<file path="src/rtl/phoenix_injector_pkg.sv">
// phoenix_injector_pkg: shared FSM state encoding for the Phoenix injector
package phoenix_injector_pkg;
  typedef enum logic [1:0] {IDLE = 2'd0, SIZE = 2'd1, PAYLOAD = 2'd2} inj_state_t;
endpackage

</file>
<file path="src/rtl/phoenix_out_reg.sv">
// phoenix_out_reg: one-entry flit holding register driving tx/data_out under credit flow control
module phoenix_out_reg #(
  parameter int W = 16
) (
  input  logic         clock,
  input  logic         reset,
  input  logic         load,
  input  logic [W-1:0] d,
  input  logic         credit_i,
  output logic         tx,
  output logic [W-1:0] data_out,
  output logic         free
);
  assign free = !tx || credit_i;
  // load a new flit, drop tx once the held flit drains, hold while the receiver is full
  always_ff @(posedge clock)
    if (reset) begin
      tx       <= 1'b0;
      data_out <= '0;
    end else if (load) begin
      tx       <= 1'b1;
      data_out <= d;
    end else if (free) tx <= 1'b0;
endmodule

</file>
<file path="src/rtl/phoenix_injector.sv">
// phoenix_injector: Phoenix NoC local-port packet transmitter; PHOENIX_INJ_STATS_EN adds pkt_count
`ifndef TAM_FLIT
`define TAM_FLIT 16
`endif
module phoenix_injector
  import phoenix_injector_pkg::*;
#(
  parameter int FLIT_W = `TAM_FLIT
`ifdef PHOENIX_INJ_STATS_EN
  , parameter int STATS_W = 16
`endif
) (
  input  logic              clock,
  input  logic              reset,
  input  logic              pkt_valid,
  output logic              pkt_ready,
  input  logic [FLIT_W-1:0] pkt_target,
  input  logic [FLIT_W-1:0] pkt_size,
  input  logic              pl_valid,
  output logic              pl_ready,
  input  logic [FLIT_W-1:0] pl_data,
  output logic              clock_tx,
  output logic              tx,
  output logic [FLIT_W-1:0] data_out,
  input  logic              credit_i,
  output logic              busy,
  output logic              size_err
`ifdef PHOENIX_INJ_STATS_EN
  , output logic [STATS_W-1:0] pkt_count
`endif
);
  inj_state_t state, next;
  logic [FLIT_W-1:0] size_q, rem, d;
  logic free, load, acc, pl_hs, size_ld;
  assign clock_tx = clock;
  assign busy = state != IDLE || tx;
  phoenix_out_reg #(.W(FLIT_W)) u_out (
    .clock(clock), .reset(reset), .load(load), .d(d), .credit_i(credit_i),
    .tx(tx), .data_out(data_out), .free(free)
  );
  // handshakes, output-register load select and next state
  always_comb begin
    pkt_ready = state == IDLE && free;
    pl_ready  = state == PAYLOAD && free;
    acc       = pkt_valid && pkt_ready;
    pl_hs     = pl_valid && pl_ready;
    size_ld   = state == SIZE && free;
    load      = (acc && pkt_size != '0) || size_ld || pl_hs;
    d         = state == IDLE ? pkt_target : state == SIZE ? size_q : pl_data;
    next      = acc && pkt_size != '0 ? SIZE : size_ld ? PAYLOAD :
                pl_hs && rem == FLIT_W'(1) ? IDLE : state;
  end
  // state, latched size, remaining payload count and zero-size drop pulse
  always_ff @(posedge clock)
    if (reset) begin
      state    <= IDLE;
      size_q   <= '0;
      rem      <= '0;
      size_err <= 1'b0;
    end else begin
      state    <= next;
      size_err <= acc && pkt_size == '0;
      if (acc) size_q <= pkt_size;
      if (size_ld) rem <= size_q;
      else if (pl_hs) rem <= rem - FLIT_W'(1);
    end
`ifdef PHOENIX_INJ_STATS_EN
  logic last_q;
  // mark the held flit as a packet's last payload and count it when it transfers
  always_ff @(posedge clock)
    if (reset) begin
      last_q    <= 1'b0;
      pkt_count <= '0;
    end else begin
      if (load) last_q <= pl_hs && rem == FLIT_W'(1);
      else if (free) last_q <= 1'b0;
      if (tx && credit_i && last_q) pkt_count <= pkt_count + STATS_W'(1);
    end
`endif
endmodule

</file>
<file path="config.mk">
export PLATFORM = asap7
export DESIGN_NAME = phoenix_injector
export DESIGN_NICKNAME = d
export VERILOG_FILES = /design/src/rtl/phoenix_injector_pkg.sv /design/src/rtl/phoenix_out_reg.sv /design/src/rtl/phoenix_injector.sv
export SDC_FILE = /design/constraint.sdc
export NUM_CORES = 1
export LEC_CHECK = 0
export BUFFER_PORTS_ARGS = -buffer_cell BUFx2_ASAP7_75t_R
export CAP_MARGIN = 20
export CORE_ASPECT_RATIO = 0.6
export CORE_MARGIN = 1
export CORE_UTILIZATION = 52
export CORNER = TC
export CTS_BUF_LIST = BUFx16f_ASAP7_75t_R
export CTS_CLUSTER_SIZE = 8
export DETAILED_ROUTE_END_ITERATION = 8
export GPL_ROUTABILITY_DRIVEN = 0
export GPL_TIMING_DRIVEN = 0
export MAX_ROUTING_LAYER = M5
export PLACE_DENSITY = 0.77
export SLEW_MARGIN = 20
export SYNTH_ARGS = -nofsm -noshare
export SYNTH_HDL_FRONTEND = slang
export SYNTH_SLANG_ARGS = --single-unit
</file>
<file path="constraint.sdc">
# times in ps, capacitances in fF
create_clock -name clock -period 310 [get_ports clock]
set_input_delay 15.5 -clock clock [delete_from_list [all_inputs] [get_ports clock]]
set_output_delay 15.5 -clock clock [all_outputs]
set_load 2 [all_outputs]
</file>
# Word-level counts from Yosys, hierarchy flattened
# Index checks and enable logic that the tools add are counted.
word_totals:
  ff_bits: 52
  input_bits: 53
  out_inout_bits: 22
  wordCells: 42
classes:
  addsub: 1
  n_eq_ne: 3
  muxes: 9
  reduce_logical: 22
op_table:
  columns: ["cell", "count"]
  rows:
  - ["$mux W16", 4]
  - ["$eq A16 B1 Y1 const B", 1]
  - ["$logic_not A16 Y1", 1]
  - ["$reduce_bool A16 Y1", 1]
  - ["$sub A16 B1 Y16 const B", 1]
  - ["$logic_and A1 B1 Y1", 8]
  - ["$reduce_bool A2 Y1", 4]
  - ["$logic_or A1 B1 Y1", 4]
  - ["$mux W2", 2]
  - ["$mux W1", 3]
  - ["$reduce_bool A3 Y1", 1]
  - ["$eq A2 B1 Y1 const B", 1]
  - ["$eq A2 B2 Y1 const B", 1]
  - ["$logic_not A2 Y1", 1]
  - ["$reduce_or A2 Y1", 1]
  - ["$logic_not A1 Y1", 1]

# Depth between registers and ports, before layout
# Gate-level depths: netlist (run 1).
depth:
  word_depth: 8
  ltp_mapped: 7
  ltp_nobuf: 5

# By module
# A second synthesis (run 1) with hierarchy kept.
unflattened:
  cells_unflattened: 364
  area_unflattened_um2: 43.813
by_module_without_submodules:
  columns: ["mod", "instances", "cells_each", "area_each_um2", "seq_area_each_um2"]
  rows:
  - ["phoenix_injector", 1, 273, 32.790, 10.206]
  - ["phoenix_out_reg", 1, 91, 11.022, 4.957]

==> results.md, run 1 <==
- Hold Fails Final Rpt: 0
- Mapped Cells: 350
- Period utilisation layout: 95.56%
- Die outline area: 123.5 sq um
- First-pass GRT wire length: 1686 um
- Antenna viol nets, final: 0
- Tmin final: 296.2 ps
- Worst-Skew Late Latency: 59 ps
- I/O pins: 75
- DR pass1 iterations: 4
- Fmax: 3376 MHz
- Startpoint type of the worst setup path: register
- IO buf count: 73
- Maximum vdd drop: just over 4 mV
- Netlist cell types: 33
- CP Data Arrival Time: between 300 and 400 ps
- Area growth from synthesis to layout: 25.82%
- Fraction of layout cells with a size suffix above 1: 52.98%
- Row count: 25
- Largest net degree at the start of global routing: 15
- Crit path max fanout: 10
- Initial Util: between 50% and 60%
- Leak Pwr: approximately 0.05 uW
- Hpwl dp: 821.4 um
- Ant diodes: 0
- Critical path cell sequence: NOR2x1 -> OR4x1 -> BUFx2 -> AND2x2 -> NAND2x2 -> BUFx6f -> AO21x2
- Critical Path Slowest Stage Cell: DFFHQNx1
- Synthesized flop and latch total: 52
- Via/cell ratio: 7.497
- Final Max Tran Viols: 0
- Unrepaired setup endpoints after global routing: no
- Yosys warns: 1
- Hold WC Path Type: input pin to register
- WS Path Type: register to register
- Yosys top cell by area: DFFHQNx1
- Most common cell after layout, fill and taps aside: BUFx2
- Final wirelength: 1086 um
- Count of max-cap constraint violations: 0
- Clk slew on worst S/H paths: 13 ps
- CTS tree: built
- Die Height: 9.018 um
- Final net count: approximately 500
- Gr usage total: 14.21%
- Critical path required time: between 300 and 400 ps
- Setup violators final: 0
- Top-area cell type share of the netlist area: 35.52%
- Final WS setup: about 14 ps
- Horiz. Die Dim: roughly 14 um
- Pwr Density: 14,990 nW/um^2
- Hold Path Origin: reset
- Slowest cell delay on critical path: 62 ps
- First DRT Iteration DRCs: 78
- Status: complete, no violations
- # DRC: 0
- Rel. slew slack: 76.36%
- Final setup TNS: 0 ps
- Area of the mapped netlist: 42.69 sq um
- Avg Inst Size Synth: 0.1220 sq um
- Syn Nets: about 400
- Worst slew pin tran: 75.63 ps
- Leading post-synthesis cells by cell area: DFFHQNx1 36%, OA211x2 14%, AND4x1 5.5%
- Place WS: -0.4402 ps
- Core footprint: 78.73 sq um
- Sequential element share of the synthesized area: 35.52%
- DR WL/cell: ~2.2 um
- Setup crit end kind: register
- Vias in the first global route: 3,547
- Max Clock Skew: 2.862 ps
- R2r setup slk: ~14 ps
- CP startpoint: u_out.tx
- Via count: 3,771
- Gr ovfl total: 0
- Most frequent cells in the layout: 114 x BUFx2, 52 x DFFHQNx1, 51 x OA211x2, 41 x INVx1, 26 x NAND2x1
- Critical R2R Launch: u_out.tx
==> through the flow <==
stage          total power [uW]  hold slack (ps)  utilization, %  instances  instance area [sq um]
2_1_floorplan             480.3            32.17               -        350                  42.69
3_3_place_gp              534.9            47.31           62.83        473                  49.47
3_5_place_dp              536.2            47.31           62.83        473                  49.47
4_1_cts                   800.9           0.3864           67.89        501                  53.45
5_1_grt                   825.3           0.4715           68.22        503                  53.71
6_report                  805.2            2.210           68.22        503                  53.71
==> timing repair <==
| item | in CTS | in global routing |
|---|---|---|
| hold endpoints to repair | 23 | 0 |
| setup buffers | 0 | 3 |
| resized for setup | 0 | 1 |
| hold buffers | 18 | 0 |
| endpoints found under the setup margin | 0 | 11 |
==> routing by layer <==
| metal | global-route usage [%] | vias to the layer above | wire length (um) |
|---|---|---|---|
| M7 | - | - | 0 |
| M6 | - | 0 | 0 |
| M5 | 3.671 | 0 | 48 |
| M4 | 3.697 | 51 | 146 |
| M3 | 18.32 | 330 | 424 |
| M2 | 27.67 | 1937 | 466 |
| M1 | - | 1453 | - |
==> power breakdown <==
group	total [uW]	switching [uW]	internal, uW	leakage [uW]
Sequential	265	20.2	245	0.0116
Clock	274	88.5	186	0.00431
Combinational	266	129	137	0.0335
==> worst max-delay path, delay by kind of cell, from the launching register on <==
kind / cells / cell delay (ps)
buffers and inverters: 2 / 59
flip-flops: 1 / 62
AND/OR/NAND/NOR: 4 / 135
AO/OA/AOI/OAI: 1 / 21
==> synthesized netlist by cell type <==
| library cell | n |
|---|---|
| AOI22x1 | 1 |
| OAI22x1 | 1 |
| OAI21x1 | 2 |
| NAND2x2 | 1 |
| AND3x1 | 10 |
| INVx1 | 41 |
| AO22x1 | 1 |
| AO21x2 | 9 |
| AO21x1 | 15 |
| AND5x1 | 6 |
| AOI21x1 | 10 |
| NOR2x1 | 8 |
| AO221x1 | 1 |
| NAND3x1 | 1 |
| NAND2x1 | 26 |
| AOI211x1 | 2 |
| AO32x1 | 3 |
| OA21x2 | 19 |
| OR2x2 | 11 |
| BUFx3 | 2 |
| OA211x2 | 51 |
| INVx2 | 8 |
| BUFx2 | 24 |
| AND4x2 | 1 |
| OR5x1 | 2 |
| DFFHQNx1 | 52 |
| OR3x1 | 4 |
| AND4x1 | 23 |
| BUFx6f | 2 |
| OR4x1 | 4 |
| AND2x2 | 6 |
| XOR2x2 | 2 |
| OA22x2 | 1 |
==> worst paths after layout <==
check,to,cells past startpoint
hold reg to reg,rem[11],2
hold / removal,rem[5],3
setup reg to reg,u_out.data_out[11],7
setup / recovery,u_out.data_out[11],7
==> final cells by class <==
cell class              instances  area, sq um
inverters                      49        2.274
multi-input cells             221        23.05
fillers                       421        25.02
flip-flops and latches         52        15.16
repair buffers                 93        6.882
clock inverters                 2       0.1021
well taps                      50        1.458
clock buffers                   9        2.639
plain buffers                  27        2.143
==> flip-flops by register name, indices dropped and copies added, names as in the netlist <==
name	flops
u_out.tx	1
size_q	16
state	2
rem	16
u_out.data_out	16
size_err	1
==> logic make-up (layout without fill, tap and decap cells) <==
logic type      Yosys count  after routing  share of synthesized area, %
compound gates          116            116                         30.29
xor+xnor                  2              2                        0.7514
buf+inv                  77            180                         10.48
flops                    52             52                         35.52
simple gates            103            103                         22.95
Note: power is estimated with default switching activity, not from simulation.
==> run 2, diff against run 1 <==
- ABC_AREA: default -> 1
- PLACE_DENSITY: 0.77 -> 0.76
==> results.md, run 2 <==
- Status: complete, no violations
- Via/cell ratio: 6.684 (-11%)
- CP Data Arrival Time: 349 ps (+6 ps)
- Synthesized flop and latch total: 52 (unchanged)
- Int Pwr: 616.1 uW (+8.6%)
- Largest net degree at the start of global routing: 16 (+1)
- Final Util: 68.94% (+0.72 points)
- Sequential element share of the synthesized area: 32.42% (-3.1 points)
- M3 wire len: 439 um (+3.5%)
- Critical path required time: 356 ps (about the same)
- Fillers: 464 (+10%)
- Ant diodes: 0 (unchanged)
- Ys async rst share: 0% (unchanged)
- Horiz. Die Dim: 14.24 um (+4.0%)
- Critical Path Slowest Stage Cell: DFFHQNx1
- Avg Inst Size Synth: 0.1218 sq um (-0.14%)
- Top-area cell type share of the netlist area: 32.42% (-3.1 points)
- Sw power: 322.0 uW (+35%)
- WS Path Type: register to register
- Rel. slew slack: 79.30% (+2.9 points)
- Xor/xnor share of the synthesized area: 1.372% (+0.62 points)
- Simple-gate share of the synthesized area: 27.71% (+4.8 points)
- Row count: 26 (+4.0%)
- Vias in the first global route: 3,487 (-1.7%)
- Most numerous cell in the Yosys netlist: INVx1
- Reg power frac: 29.7% (-3.2 points)
- Gr ovfl total: 0 (unchanged)
- PnR Total Power: 938.1 uW (+17%)
- Die outline area: 133.1 sq um (+7.8%)
- Area growth from synthesis to layout: 26.28%
- Yosys top cell by area: DFFHQNx1
- DR WL/cell: 1.903 um (-12%)
- Clock share of power: 29.4% (-4.7 points)
- M4 wire length: 126 um (-14%)
- Initial Util: 54.60% (+0.37 points)
- Area of the mapped netlist: 46.77 sq um (+9.6%)
- Max Clock Skew: 2.767 ps (-0.09527 ps)
- Worst-Skew Late Latency: 59 ps (about the same)
- Slowest cell delay on critical path: 58 ps (-4 ps)
- Antenna viol nets, final: 0 (unchanged)
- IO buf count: 73 (unchanged)
- Pwr Density: 15,880 nW/um^2 (+5.9%)
- Comb pwr share: 41.0% (+8.0 points)
- Worst slew pin tran: 66.23 ps (-9.406 ps)
- Die Height: 9.346 um (+3.6%)
- I/O pins: 75 (unchanged)
- Most frequent cells in the layout: 121 x BUFx2, 55 x INVx1, 52 x DFFHQNx1, 48 x OA21x2, 37 x AND2x2
- Maximum vdd drop: 4.972 mV (+21%)
- Routed M2 length: 455 um (-2.4%)
- Reg area: 15.16 sq um (unchanged)
- Fraction of power spent switching nets: 34.32% (+4.8 points)
- Core footprint: 85.67 sq um (+8.8%)
- Via count: 3,723 (-1.3%)
- Area of the multi-input gates: 27.45 sq um (+19%)
- Tmin final: 302.1 ps (+5.867 ps)
- Yosys warns: 1 (unchanged)
- Setup violators final: 0 (unchanged)
- Final wirelength: 1060 um (-2.4%)
- Crit path max fanout: 10 (unchanged)
- Critical path cell sequence: INVx3 -> NOR2x2 -> NAND2x2 -> OAI21x1 -> AOI21x1 -> BUFx6f -> OAI21x1 -> NOR2x2
- Setup crit end kind: register
- Fraction of layout cells with a size suffix above 1: 49.11% (-3.9 points)
- Hpwl dp: 823.1 um (+0.21%)
- Most common cell after layout, fill and taps aside: BUFx2
- Clk slew on worst S/H paths: 12 ps (about the same)
- Mapped Cells: 384 (+9.7%)
- Final net count: 557 (+10%)
- Post-synth top cells: 54 x INVx1, 52 x DFFHQNx1, 48 x OA21x2
- Gr usage total: 13.13% (-1.1 points)
- Largest family of logic cells by synthesized area: compound AO/OA/AOI/OAI gates
- First DRT Iteration DRCs: 81 (+3.8%)
- Largest regs: rem (16), size_q (16), u_out.data_out (16)
- CTS tree: built
- Leading post-synthesis cells by cell area: DFFHQNx1 32%, OA21x2 10%, AND2x2 6.9%
- Count of max-cap constraint violations: 0 (unchanged)
- DR pass1 iterations: 4 (unchanged)
- Top FF cell, synth: DFFHQNx1
- First-pass GRT wire length: 1670 um (-0.95%)
- Complex-gate fraction of the synthesized area: 29.61% (-0.68 points)
- Hold Fails Final Rpt: 0 (unchanged)
- # DRC: 0 (unchanged)
- Final Max Tran Viols: 0 (unchanged)
- Period utilisation layout: 97.45% (+1.9 points)
- Hold WC Path Type: input pin to register
- Netlist cell types: 27 (-18%)
- Gates resized, CTS repair: 0 (unchanged)
- Fmax: 3310 MHz (-1.9%)
- Startpoint type of the worst setup path: register
- Adder-cell share of the synthesized area: 0% (unchanged)
- Syn Nets: 437 (+8.4%)
- Leak Pwr: 0.05191 uW (+5.0%)
run 2: power groups by stage:
stage          clock, uW  combinational (uW)  sequential (uW)
3_5_place_dp        10.7                 373              284
3_3_place_gp        10.7                 369              283
2_1_floorplan       6.54                 312              280
4_1_cts              277                 381              278
5_1_grt              283                 400              280
6_report             276                 384              278
run 2: path summary, 6_finish.rpt:
check | startpoint | end | slack (ps) | cells after the start
min | pkt_target[2] | u_out.data_out[2] | 8 | 4
max reg2reg | state[1] | u_out.data_out[4] | 8 | 8
max | state[1] | u_out.data_out[4] | 8 | 8
min reg2reg | u_out.data_out[2] | u_out.data_out[2] | 69 | 2
run 2: critical path, delay by kind of cell, from the launching register on:
kind | cells | cell delay [ps]
flip-flops | 1 | 58
buffers and inverters | 2 | 60
AO/OA/AOI/OAI | 3 | 94
AND/OR/NAND/NOR | 3 | 69
run 2: what timing repair did:
item / 4_1_cts / 5_1_grt
hold buffers: 36 / 0
setup buffers: 0 / 1
hold endpoints to repair: 22 / 0
setup endpoints to repair: 0 / 12
run 2: logic make-up (layout without fill, tap and decap cells):
kind of cell / Yosys count / after routing
flops: 52 / 52
xor+xnor: 4 / 4
compound gates: 122 / 122
buf+inv: 75 / 196
simple gates: 131 / 131
run 2: stage by stage:
step / setup WS [ps] / std cells / hold slack, ps / area (sq um) / TNS, ps
after global placement: 9.498 / 509 / 44.47 / 53.61 / 0
final: 7.906 / 557 / 7.545 / 59.06 / 0
after CTS: 8.301 / 556 / 5.482 / 58.98 / 0
after detailed placement: 5.878 / 509 / 44.80 / 53.61 / 0
after global routing: -0.4927 / 557 / 8.344 / 59.06 / -0.4927
after floorplan: 46.10 / 384 / 26.34 / 46.77 / 0
run 2: final cells by class:
type / count / share of cell area [%]
Buffer: 19 / 2.814
Clock buffer: 9 / 4.468
Clock inverter: 3 / 0.2962
Inverter: 56 / 4.221
Multi-Input combinational cell: 257 / 46.48
Sequential cell: 52 / 25.67
Tap cell: 52 / 2.567
Timing Repair Buffer: 109 / 13.48
run 2: routing by layer:
| metal | vias up | share of wire, % | global-route usage, % |
|---|---|---|---|
| M1 | 1484 | - | - |
| M2 | 1964 | 43 | 25.63 |
| M3 | 228 | 41 | 17.09 |
| M4 | 47 | 12 | 3.418 |
| M5 | 0 | 3.7 | 3.560 |
| M6 | 0 | 0 | - |
| M7 | - | 0 | - |
==> run 3, diff against run 2 <==
- CORE_UTILIZATION: 52 -> 35
- PLACE_DENSITY: 0.76 -> 0.56
==> results.md, run 3 (synthesized netlist as in run 2, its figures left out) <==
- First DRT Iteration DRCs: 63 (-22%)
- Final Max Tran Viols: 0 (unchanged)
- I/O pins: 75 (unchanged)
- Unrepaired setup endpoints after global routing: no
- Hold Path Stages: 4 (unchanged)
- Worst slew pin tran: 70.48 ps (+4.257 ps)
- Area growth from synthesis to layout: 27.37%
- Core footprint: 128.3 sq um (+50%)
- IO buf count: 73 (unchanged)
- Critical path required time: 355 ps (-2 ps)
- R2R cell count: 8 (unchanged)
- Row count: 32 (+23%)
- Die Height: 10.95 um (+17%)
- Max Clock Skew: 2.792 ps (+0.02569 ps)
- Final wirelength: 1153 um (+8.8%)
- Setup violators final: 0 (unchanged)
- Count of max-cap constraint violations: 0 (unchanged)
- Routed M2 length: 584 um (+28%)
- DR pass1 iterations: 4 (unchanged)
- Tmin final: 283.5 ps (-18.58 ps)
- Pwr Density: 15,850 nW/um^2 (-0.21%)
- M3 wire len: 436 um (-0.68%)
- Maximum vdd drop: 4.238 mV (-15%)
- CP Data Arrival Time: 328 ps (-20 ps)
- Fmax: 3527 MHz (+6.6%)
- Fraction of layout cells with a size suffix above 1: 49.21% (+0.10 points)
- Most frequent cells in the layout: 120 x BUFx2, 55 x INVx1, 52 x DFFHQNx1, 48 x OA21x2, 37 x AND2x2
- Leak Pwr: 0.05224 uW (+0.63%)
- Hpwl dp: 902.8 um (+9.7%)
- M4 wire length: 96 um (-24%)
- Status: complete, no violations
- Final net count: 558 (+0.18%)
- Largest net degree at the start of global routing: 16 (unchanged)
- Period utilisation layout: 91.46% (-6.0 points)
- Initial Util: 36.45% (-18 points)
- CTS tree: built
- DR WL/cell: 2.023 um (+6.3%)
- Final Util: 46.43% (-23 points)
- Gr ovfl total: 0 (unchanged)
- Crit path max fanout: 10 (unchanged)
- Hold Fails Final Rpt: 0 (unchanged)
- Rel. slew slack: 77.97% (-1.3 points)
- Most common cell after layout, fill and taps aside: BUFx2
- Gr usage total: 10.00% (-3.1 points)
- Via/cell ratio: 6.395 (-4.3%)
- Gates resized, CTS repair: 0 (unchanged)
- Hold WC Path Type: input pin to register
- Setup crit end kind: register
- Vias in the first global route: 3,503 (+0.46%)
- Final setup TNS: 0 ps (unchanged)
- Largest regs: rem (16), size_q (16), u_out.data_out (16)
- Die outline area: 185.4 sq um (+39%)
- Clk slew on worst S/H paths: 13 ps (about the same)
- Via count: 3,645 (-2.1%)
- Horiz. Die Dim: 16.92 um (+19%)
- Antenna viol nets, final: 0 (unchanged)
- Startpoint type of the worst setup path: register
- Worst-Skew Late Latency: 60 ps (about the same)
- WS Path Type: register to register
- # DRC: 0 (unchanged)
- Ant diodes: 0 (unchanged)
- First-pass GRT wire length: 1772 um (+6.1%)
==> run 3: layout make-up <==
| cell class | count | area (sq um) |
|---|---|---|
| Tap cell | 64 | 1.866 |
| Clock buffer | 9 | 2.639 |
| Clock inverter | 3 | 0.1750 |
| Timing Repair Buffer | 110 | 8.121 |
| Inverter | 56 | 2.493 |
| Buffer | 19 | 1.662 |
| Sequential cell | 52 | 15.16 |
| Multi-Input combinational cell | 257 | 27.45 |
| Fill cell | 695 | 68.73 |
==> run 3: worst max-delay path: stages, from the launching register on <==
cell and delay (ps):
DFFHQNx1 59, INVx3 25, NOR2x2 27, NAND2x2 29, OAI21x1 21, BUFx3 26, BUFx2 35, OA21x2 31
AOI21x1 12
==> run 3: final timing paths <==
path	startpoint	slack (ps)	end
max	state[1]	26	rem[6]
min	credit_i	2	u_out.tx
max reg2reg	state[1]	26	rem[6]
min reg2reg	u_out.data_out[2]	70	u_out.data_out[2]
==> run 3: what timing repair did <==
action / CTS / global route
endpoints found under the hold margin: 22 / 0
hold buffers: 35 / 0
setup buffers: 0 / 3
setup endpoints to repair: 0 / 14
==> run 3: metrics by stage <==
| step | hold WS, ps | instances | power [uW] | worst slack (ps) | instance area, sq um |
|---|---|---|---|---|---|
| 2_1_floorplan | 26.34 | 384 | 598.3 | 46.10 | 46.77 |
| 3_3_place_gp | 44.58 | 521 | 666.7 | 6.509 | 53.96 |
| 3_5_place_dp | 44.94 | 521 | 669.1 | 5.471 | 53.96 |
| 4_1_cts | 0.9248 | 567 | 943.7 | 8.517 | 59.25 |
| 5_1_grt | 4.168 | 570 | 973.1 | 15.67 | 59.57 |
| 6_report | 2.245 | 570 | 944.3 | 26.49 | 59.57 |
==> run 3: routing by layer <==
metal | vias to the layer above | GRT usage, % | part of all wire, %
M7 | - | - | 0
M6 | 0 | - | 0
M5 | 0 | 2.430 | 3.1
M4 | 43 | 2.687 | 8.3
M3 | 175 | 11.87 | 38
M2 | 1941 | 21.09 | 51
M1 | 1486 | - | -
==> run 3: power breakdown <==
group | total (uW) | internal [uW] | switching [uW]
logic | 387 | 176 | 210
registers | 278 | 254 | 23.5
clock network | 280 | 187 | 92.5
total | 944 | 618 | 326
